`src/rtl/mdu_pkg.sv`:
```
// Shared types for the iterative multiply/divide unit.
package mdu_pkg;

  typedef enum logic [1:0] {
    MULT  = 2'b00,
    MULTU = 2'b01,
    DIV   = 2'b10,
    DIVU  = 2'b11
  } op_e;

  typedef enum logic [1:0] {
    IDLE,
    RUN,
    FIX
  } state_e;

  function automatic logic is_div(input op_e op);
    return (op == DIV) || (op == DIVU);
  endfunction

endpackage

```
`src/rtl/mdu_step.sv`:
```
// One iteration of the datapath: radix-2 shift-add for multiply, restoring
// shift-subtract for divide, on a double-width {upper, lower} accumulator.
module mdu_step
  import mdu_pkg::*;
#(
  parameter int WIDTH = 32
) (
  input  op_e                op,
  input  logic [2*WIDTH-1:0] acc_in,
  input  logic [WIDTH-1:0]   operand,
  output logic [2*WIDTH-1:0] acc_out
);

  logic [WIDTH:0] sum;
  logic [WIDTH:0] trial;
  logic [WIDTH:0] diff;

  // Multiply keeps the adder carry as the new top bit after the right shift;
  // divide shifts the next dividend bit into the partial remainder first.
  always_comb begin
    sum   = {1'b0, acc_in[2*WIDTH-1:WIDTH]} + (acc_in[0] ? {1'b0, operand} : '0);
    trial = acc_in[2*WIDTH-1:WIDTH-1];
    diff  = trial - {1'b0, operand};
    if (is_div(op)) begin
      if (trial >= {1'b0, operand}) begin
        acc_out = {diff[WIDTH-1:0], acc_in[WIDTH-2:0], 1'b1};
      end else begin
        acc_out = {trial[WIDTH-1:0], acc_in[WIDTH-2:0], 1'b0};
      end
    end else begin
      acc_out = {sum, acc_in[WIDTH-1:1]};
    end
  end

endmodule

```
`src/rtl/mdu_iterative.sv`:
```
// Multi-cycle multiply/divide unit with architectural HI/LO registers,
// start/busy/done handshake, abort, and direct HI/LO writes.
module mdu_iterative
  import mdu_pkg::*;
#(
  parameter int WIDTH = 32,
  parameter int CNT_W = $clog2(WIDTH + 1)
) (
  input  logic             clk,
  input  logic             rst_n,
  input  logic             Start,
  input  logic [1:0]       Op,
  input  logic [WIDTH-1:0] SrcA,
  input  logic [WIDTH-1:0] SrcB,
  input  logic             Abort,
  input  logic             HiWe,
  input  logic             LoWe,
  input  logic [WIDTH-1:0] WrData,
  output logic             Busy,
  output logic             Done,
  output logic             DivZero,
  output logic [WIDTH-1:0] Hi,
  output logic [WIDTH-1:0] Lo
);

  state_e             state;
  op_e                op_q;
  logic [CNT_W-1:0]   cnt;
  logic [2*WIDTH-1:0] acc;
  logic [2*WIDTH-1:0] acc_next;
  logic [WIDTH-1:0]   operand;
  logic               neg_res;
  logic               neg_rem;
  logic               dz;

  op_e                op_in;
  logic               signed_op;
  logic [WIDTH-1:0]   mag_a;
  logic [WIDTH-1:0]   mag_b;
  logic [2*WIDTH-1:0] prod_fix;
  logic [WIDTH-1:0]   quo_fix;
  logic [WIDTH-1:0]   rem_fix;

  // Magnitudes are taken as unsigned, so |MIN| fits and MIN / -1 yields MIN.
  always_comb begin
    op_in     = op_e'(Op);
    signed_op = (op_in == MULT) || (op_in == DIV);
    mag_a     = (signed_op && SrcA[WIDTH-1]) ? -SrcA : SrcA;
    mag_b     = (signed_op && SrcB[WIDTH-1]) ? -SrcB : SrcB;
    prod_fix  = neg_res ? -acc : acc;
    quo_fix   = neg_res ? -acc[WIDTH-1:0] : acc[WIDTH-1:0];
    rem_fix   = neg_rem ? -acc[2*WIDTH-1:WIDTH] : acc[2*WIDTH-1:WIDTH];
  end

  mdu_step #(.WIDTH(WIDTH)) u_step (
    .op      (op_q),
    .acc_in  (acc),
    .operand (operand),
    .acc_out (acc_next)
  );

  always_ff @(posedge clk or negedge rst_n) begin
    if (!rst_n) begin
      state   <= IDLE;
      op_q    <= MULT;
      cnt     <= '0;
      acc     <= '0;
      operand <= '0;
      neg_res <= 1'b0;
      neg_rem <= 1'b0;
      dz      <= 1'b0;
      Busy    <= 1'b0;
      Done    <= 1'b0;
      DivZero <= 1'b0;
      Hi      <= '0;
      Lo      <= '0;
    end else begin
      Done <= 1'b0;
      case (state)
        IDLE: begin
          if (HiWe) Hi <= WrData;
          if (LoWe) Lo <= WrData;
          if (Start) begin
            op_q    <= op_in;
            cnt     <= CNT_W'(WIDTH);
            Busy    <= 1'b1;
            neg_res <= signed_op & (SrcA[WIDTH-1] ^ SrcB[WIDTH-1]);
            neg_rem <= signed_op & SrcA[WIDTH-1];
            // Divide by zero skips the iterations; acc carries the final Hi/Lo.
            if (is_div(op_in) && (SrcB == '0)) begin
              dz    <= 1'b1;
              acc   <= {SrcA, {WIDTH{1'b1}}};
              state <= FIX;
            end else begin
              dz      <= 1'b0;
              acc     <= {{WIDTH{1'b0}}, is_div(op_in) ? mag_a : mag_b};
              operand <= is_div(op_in) ? mag_b : mag_a;
              state   <= RUN;
            end
          end
        end
        RUN: begin
          if (Abort) begin
            state <= IDLE;
            Busy  <= 1'b0;
          end else begin
            acc <= acc_next;
            cnt <= cnt - CNT_W'(1);
            if (cnt == CNT_W'(1)) state <= FIX;
          end
        end
        FIX: begin
          state <= IDLE;
          Busy  <= 1'b0;
          if (!Abort) begin
            Done    <= 1'b1;
            DivZero <= dz;
            if (dz) begin
              {Hi, Lo} <= acc;
            end else if (is_div(op_q)) begin
              Hi <= rem_fix;
              Lo <= quo_fix;
            end else begin
              {Hi, Lo} <= prod_fix;
            end
          end
        end
        default: begin
          state <= IDLE;
          Busy  <= 1'b0;
        end
      endcase
    end
  end

endmodule

```
`config.mk`:
```
export PLATFORM = ihp-sg13g2
export DESIGN_NAME = mdu_iterative
export DESIGN_NICKNAME = d
export VERILOG_FILES = /design/src/rtl/mdu_pkg.sv /design/src/rtl/mdu_step.sv /design/src/rtl/mdu_iterative.sv
export SDC_FILE = /design/constraint.sdc
export NUM_CORES = 1
export LEC_CHECK = 0
export ABC_AREA = 1
export BUFFER_PORTS_ARGS = -buffer_cell sg13g2_buf_2
export CAP_MARGIN = 20
export CORE_ASPECT_RATIO = 0.6
export CORE_MARGIN = 20
export CORE_UTILIZATION = 61
export CTS_BUF_LIST = sg13g2_buf_16
export DETAILED_ROUTE_END_ITERATION = 16
export PLACE_DENSITY = 0.81
export RECOVER_POWER = 50
export SYNTH_ARGS = -nofsm -noshare
export SYNTH_HDL_FRONTEND = slang
export SYNTH_SLANG_ARGS = --single-unit
```
`constraint.sdc`:
```
create_clock -name clk -period 4.3 [get_ports clk]
set_input_delay 0.43 -clock clk [delete_from_list [all_inputs] [get_ports clk]]
set_output_delay 0.43 -clock clk [all_outputs]
set_load 0.01 [all_outputs]
```
Yosys cells after proc, flatten, opt, wreduce, memory -nomap -nowiden
Cells that the tools add are included.
- $lt $le $gt $ge: 1
- reductions and logical operators: 19
- add/subtract/negate cells: 8
- multiplexer cells: 38
- equality and inequality tests: 14
- div/mod/pow operators: 0
- bitwise operators: 5
- shift-type cells: 0
- multipliers: 0
- operators by type and width (cell ; number):
    $mux 32 ; 15
    $mux 64 ; 6
    $neg 32->32 ; 4
    $pmux 32 s2 ; 2
    $pmux 64 s2 ; 1
    $neg 64->64 ; 1
    $add 32x32->33 ; 1
    $ge 33x32->1 ; 1
    $logic_not 32->1 ; 1
    $sub 32x32->32 ; 1
    $mux 6 ; 2
    $ne 2x2->1 const B ; 6
    $pmux 6 s2 ; 1
    $reduce_and 3->1 ; 4
    $eq 2x2->1 const B ; 5
    $mux 2 ; 4
    $reduce_and 2->1 ; 4
    $eq 6x1->1 const B ; 1
    $sub 6x1->6 const B ; 1
    $mux 1 ; 5
    $logic_not 2->1 ; 2
    $pmux 2 s2 ; 1
    $reduce_bool 2->1 ; 2
    $logic_and 1x1->1 ; 3
    7 further kinds ; 11
- RAM bits: 0
- register bits: 176
- output and inout bits: 67
- memories: 0
- logic and storage cells: 98
- bits of input ports: 104
- latch bits: 0
- memory bits (read-only): 0

Logic depth before layout (Yosys ltp)
- word-level depth: 8
- depth in mapped cells: 44
- depth with buffers taken out: 41

Hierarchy
A second synthesis with hierarchy kept.
- cell total of the unflattened synthesis: 2432
- area, all modules: 28088.7 sq um
- by module, submodules not included (module ; area an instance (sq um) ; cells an instance ; sequential area each (sq um) ; instances):
    mdu_iterative ; 21297.5 ; 1647 ; 8622.0 ; 1
    mdu_step ; 6791.1 ; 785 ; 0.0 ; 1

Least setup slack after synthesis
Ideal clock, no wire load.
- path type: input port to flip-flop
- start point: input SrcB[2]
- end point: register operand[18]
- cell stages on the path: 42
- arrival: 3485 ps
- setup time: 127 ps
- path buffers: 4
- path slack: 688 ps
- cell sequence: inv_1 -> nand3_1 -> nand2b_1 -> nor2_1 -> inv_1 -> nor3_2 -> nand3b_1 -> nor3_1 -> inv_1 -> nor2_1 -> nand2b_1 -> nor2_1 -> inv_1 -> nor2_2 -> inv_1 -> nor3_1 -> nand2b_1 -> nor2_1 -> (+6 left out) -> nand2b_2 -> nor2_1 -> inv_1 -> nor2_2 -> inv_1 -> nor3_1 -> nand2b_2 -> nor2_1 -> nand2b_1 -> nor2_1 -> nand2_2 -> nor2_1 -> buf_8 -> nor2_1 -> buf_4 -> buf_8 -> buf_8 -> o21ai_1
- cells in the longest elaborated chain, start to end: 4
- RTL lines (item ; line ; text):
    from (decl) ; mdu_iterative.sv:14 ; input logic [WIDTH-1:0] SrcB,
    parallel branches: the longest is 4 deep, another holds $neg 32->32 ; n/a ;
    to (signal assigned) ; mdu_iterative.sv:97 ; operand <= is_div(op_in) ? mag_b : mag_a;
    to (decl) ; mdu_iterative.sv:31 ; logic [WIDTH-1:0] operand;
Parallel ways; which one is timed is not known.
A chain may end at the register's enable or synchronous reset.

Final worst setup path
- start point: register acc[1]
- end point: register Hi[28]
- cells in the longest elaborated chain, start to end: 6
- RTL lines (item ; line ; text):
    from (decl) ; mdu_iterative.sv:29 ; logic [2*WIDTH-1:0] acc;
    from (signal assigned) ; mdu_iterative.sv:92 ; acc <= {SrcA, {WIDTH{1'b1}}};
    from (signal assigned) ; mdu_iterative.sv:96 ; acc <= {{WIDTH{1'b0}}, is_div(op_in) ? mag_a : mag_b};
    from (signal assigned) ; mdu_iterative.sv:107 ; acc <= acc_next;
    $neg 64->64 ; mdu_iterative.sv:50 ; prod_fix = neg_res ? -acc : acc;
    $mux 64 ; mdu_iterative.sv:50 ;
    $mux 32 ; mdu_iterative.sv:120 ; end else if (is_div(op_q)) begin
    $mux 32 ; mdu_iterative.sv:118 ; if (dz) begin
    $mux 32 ; mdu_iterative.sv:115 ; if (!Abort) begin
    $pmux 32 s2 ; mdu_iterative.sv:79 ; case (state)
    to (signal assigned) ; mdu_iterative.sv:81 ; if (HiWe) Hi <= WrData;
    to (signal assigned) ; mdu_iterative.sv:121 ; Hi <= rem_fix;
    to (signal assigned) ; mdu_iterative.sv:124 ; {Hi, Lo} <= prod_fix;
    to (decl) ; mdu_iterative.sv:22 ; output logic [WIDTH-1:0] Hi,
No other way between the ends. The select of a mux whose other input is x is not followed.

==> results.toml <==
[logic_synthesis]
yosysTopAreaCell = "dfrbpq_1"
synth-simple-area-share_pct = 27.7
yosys_warnings = 1
synth_compound_area_share_pct = 25.2
netlist_instances = 2376
seq_area_frac_synth_pct = 31.2
post-synth-top-count-cell = "nand2_1"
synth.area.top_cells = "dfrbpq_1, a21oi_1, o21ai_1, nand2_1, inv_1"
yosysTopAreaCellShare_pct = 31.2
syn_area_sq_um = 27500
synth-main-ff-cell = "dfrbpq_1"
avgSynthCellArea_sq_um = 11.6
synth_comb_area_leader = "simple AND/OR/NAND/NOR gates"
ys_top_cells_by_count = "nand2_1, a21oi_1, o21ai_1"
ys_ff_latch = 175
synth_mux_area_share_pct = 0.132
ys_types = 34
syn_nets = 2480
synth_xor_area_share_pct = 4.65

[timing]
fin_crit_sh_pct = 95.9
max_slew_margin_pct = 80.8
final_max_slew_viol_count = 0
finalSetupViolCount = 0
drv_fanout = 1
finalClockSkew_ns = 0.00815
worst_pin_slew_ns = 0.480
max_freq_ghz = 0.242
finalSetupTns_ns = 0
finalCriticalPeriod_ns = 4.13
hold_violations = 0

[finish]
regArea_sq_um = 8580
fillCellCount = 2151
insertedDiodeCount = 0
syn_to_final_growth_pct = 15.3
final_core_util_pct = 72.9
multiInputGateArea_sq_um = 15900
design_area_sq_um = 31700
layout.nets = 2762
drive_above_1_share_pct = 8.54

[pwr]
p_leak_nw = 925
cellPowerDensity_nw_per_um2 = 349
p_total_w = 0.0111
irDropWorstVdd_v = 0.00826

[job]
drv_cap = 0

[global_route]
grt_pass1_wl_microns = 122000
grt_max_degree = 17
grt_overflow = 0
grt_antenna_before_repair = 0
grt_util_all_layers_pct = 16.4
grt_pass1_vias = 17200

[floorplan]
tap_cells = 0
fp.dieArea_sq_um = 64100
initial_utilization_pct = 63.2
die_w_microns = 314
core.rowCount = 42
coreArea_sq_um = 43400
die_h_microns = 204
io_pins = 171

[clock_tree]
h-tree-depth = 5
clk_pin_slew_worst_paths_ns = 0.02
cts_root_buf = "buf_16"
cts.sinks = 175
clkLatencyLatePin_ns = 0.29
clock_path_buffers = 3
cts_tree = "built"
hold_buffers = 0
numCtsBuffers = 49

[worst_setup_path]
start_kind = "flip-flop"
reg2reg_from = "acc[1]"
crit_arrival_ns = 4.28
r2r_end = "Hi[28]"
crit_top_cell = "nor2_2"
worstSetupEndpointType = "flip-flop"
critical_path.endpoint = "Hi[28]"
reg2reg_depth = 39
critPathKind = "flip-flop to flip-flop"
rrSetupSlack_ns = 0.17
slowest_delay_ns = 0.21
critPathSlowestCell = "dfrbpq_1"
required_ns = 4.46
cp_max_fo = 4
crit_start = "acc[1]"

[route]
wl_per_cell_microns = 31.3
drc = 0
wl_metal4_microns = 7770
drtPass1Iterations = 5
wl_metal2_microns = 35400
drt_iter0_drc = 1561
vias = 18500
ant_nets = 0
wl_metal3_microns = 39400
highest_layer = "Metal5"
via_per_inst = 6.91
wl_microns = 83500

[placed_design]
place_area_sq_um = 29200
io_buffer_count = 170
gp_congestion = 0.565
dp_hpwl_microns = 67500

[outcome]
failed_checks = "fanout limit"
outcome = "finished with violations"

[min_path]
worstHoldPathType = "flip-flop to flip-flop"
layer usage:
layer	vias up	global-route usage [%]
Metal1	8627	-
Metal5	-	0.267
Metal4	87	1.19
Metal3	1296	28.8
Metal2	8444	36.2
logic make-up after synthesis:
kind of cell           after synthesis
AND/OR/NAND/NOR                    916
flip-flops                         175
buffers and inverters              467
AO/OA/AOI/OAI                      728
multiplexers                         2
XOR/XNOR                            88
worst min-delay path by stage:
stage            to  slack, ns  startpoint  depth (start not counted)
5_1_grt        Busy       0.29    state[1]                          1
4_1_cts        Busy       0.28       Abort                          2
2_1_floorplan  Busy       0.24    state[1]                          1
3_3_place_gp   Busy       0.25    state[1]                          1
6_report       Busy       0.28    state[1]                          1
3_5_place_dp   Busy       0.27    state[1]                          1
sequential cells by signal, indices dropped and copies added (netlist names):
name     count
Busy         1
DivZero      1
Done         1
Hi          32
Lo          32
acc         64
cnt          6
dz           1
neg_rem      1
neg_res      1
op_q         1
operand     32
state        2
placed cells by master, fill, tap and decap left out:
cell type    n
xnor2_1     58
nand2_1    336
buf_16      49
or2_1        7
nor2_2      20
inv_1      289
a21o_1      23
nor2_1     180
nor3_2      10
inv_2        6
nand3_1    162
a21oi_2      3
dfrbpq_1   173
a221oi_1     3
buf_8        2
nor2b_1     42
mux2_1       2
nand2_2     10
nand3b_1    37
buf_2      111
a21oi_1    311
inv_4        3
buf_4        7
dfrbpq_2     2
inv_8        1
nor4_1      13
xor2_1      30
nand2b_1    39
buf_1      294
o21ai_1    280
nand2b_2     3
or2_2        1
nor3_1      48
a22oi_1    108
nand4_1      5
and2_1       3
stage by stage:
stage | setup WS [ns] | hold slack (ns) | std cells
after floorplan | 0.688 | 0.244 | 2376
after global placement | 0.0923 | 0.254 | 2581
after detailed placement | -0.0425 | 0.273 | 2581
after CTS | 0.248 | 0.279 | 2645
after global routing | -0.0564 | 0.289 | 2671
final | 0.174 | 0.279 | 2671
worst max-delay path, delay by kind of cell (launching register included):
| family | cells | cell delay (ns) |
|---|---|---|
| AO/OA/AOI/OAI | 4 | 0.40 |
| buffers and inverters | 6 | 0.26 |
| flip-flops | 1 | 0.21 |
| AND/OR/NAND/NOR | 29 | 3.11 |
what timing repair did:
item                       4_1_cts  5_1_grt
resized for setup                0       29
setup buffers                    0       26
setup endpoints to repair        0      103
final cells by class:
type                            instances  share of cell area (%)
Multi-Input combinational cell       1734                    50.3
Sequential cell                       175                    27.1
Timing Repair Buffer                  414                    10.4
Clock buffer                           49                    7.02
Inverter                              284                    5.01
Clock inverter                         15                   0.258
power by group:
group          internal [W]  total [W]  switching, W
clock               0.00166    0.00234      0.000681
combinational       0.00168    0.00503       0.00335
sequential          0.00322    0.00370      0.000480
total               0.00655     0.0111       0.00451
No activity file was read; power rests on OpenSTA's default activity.
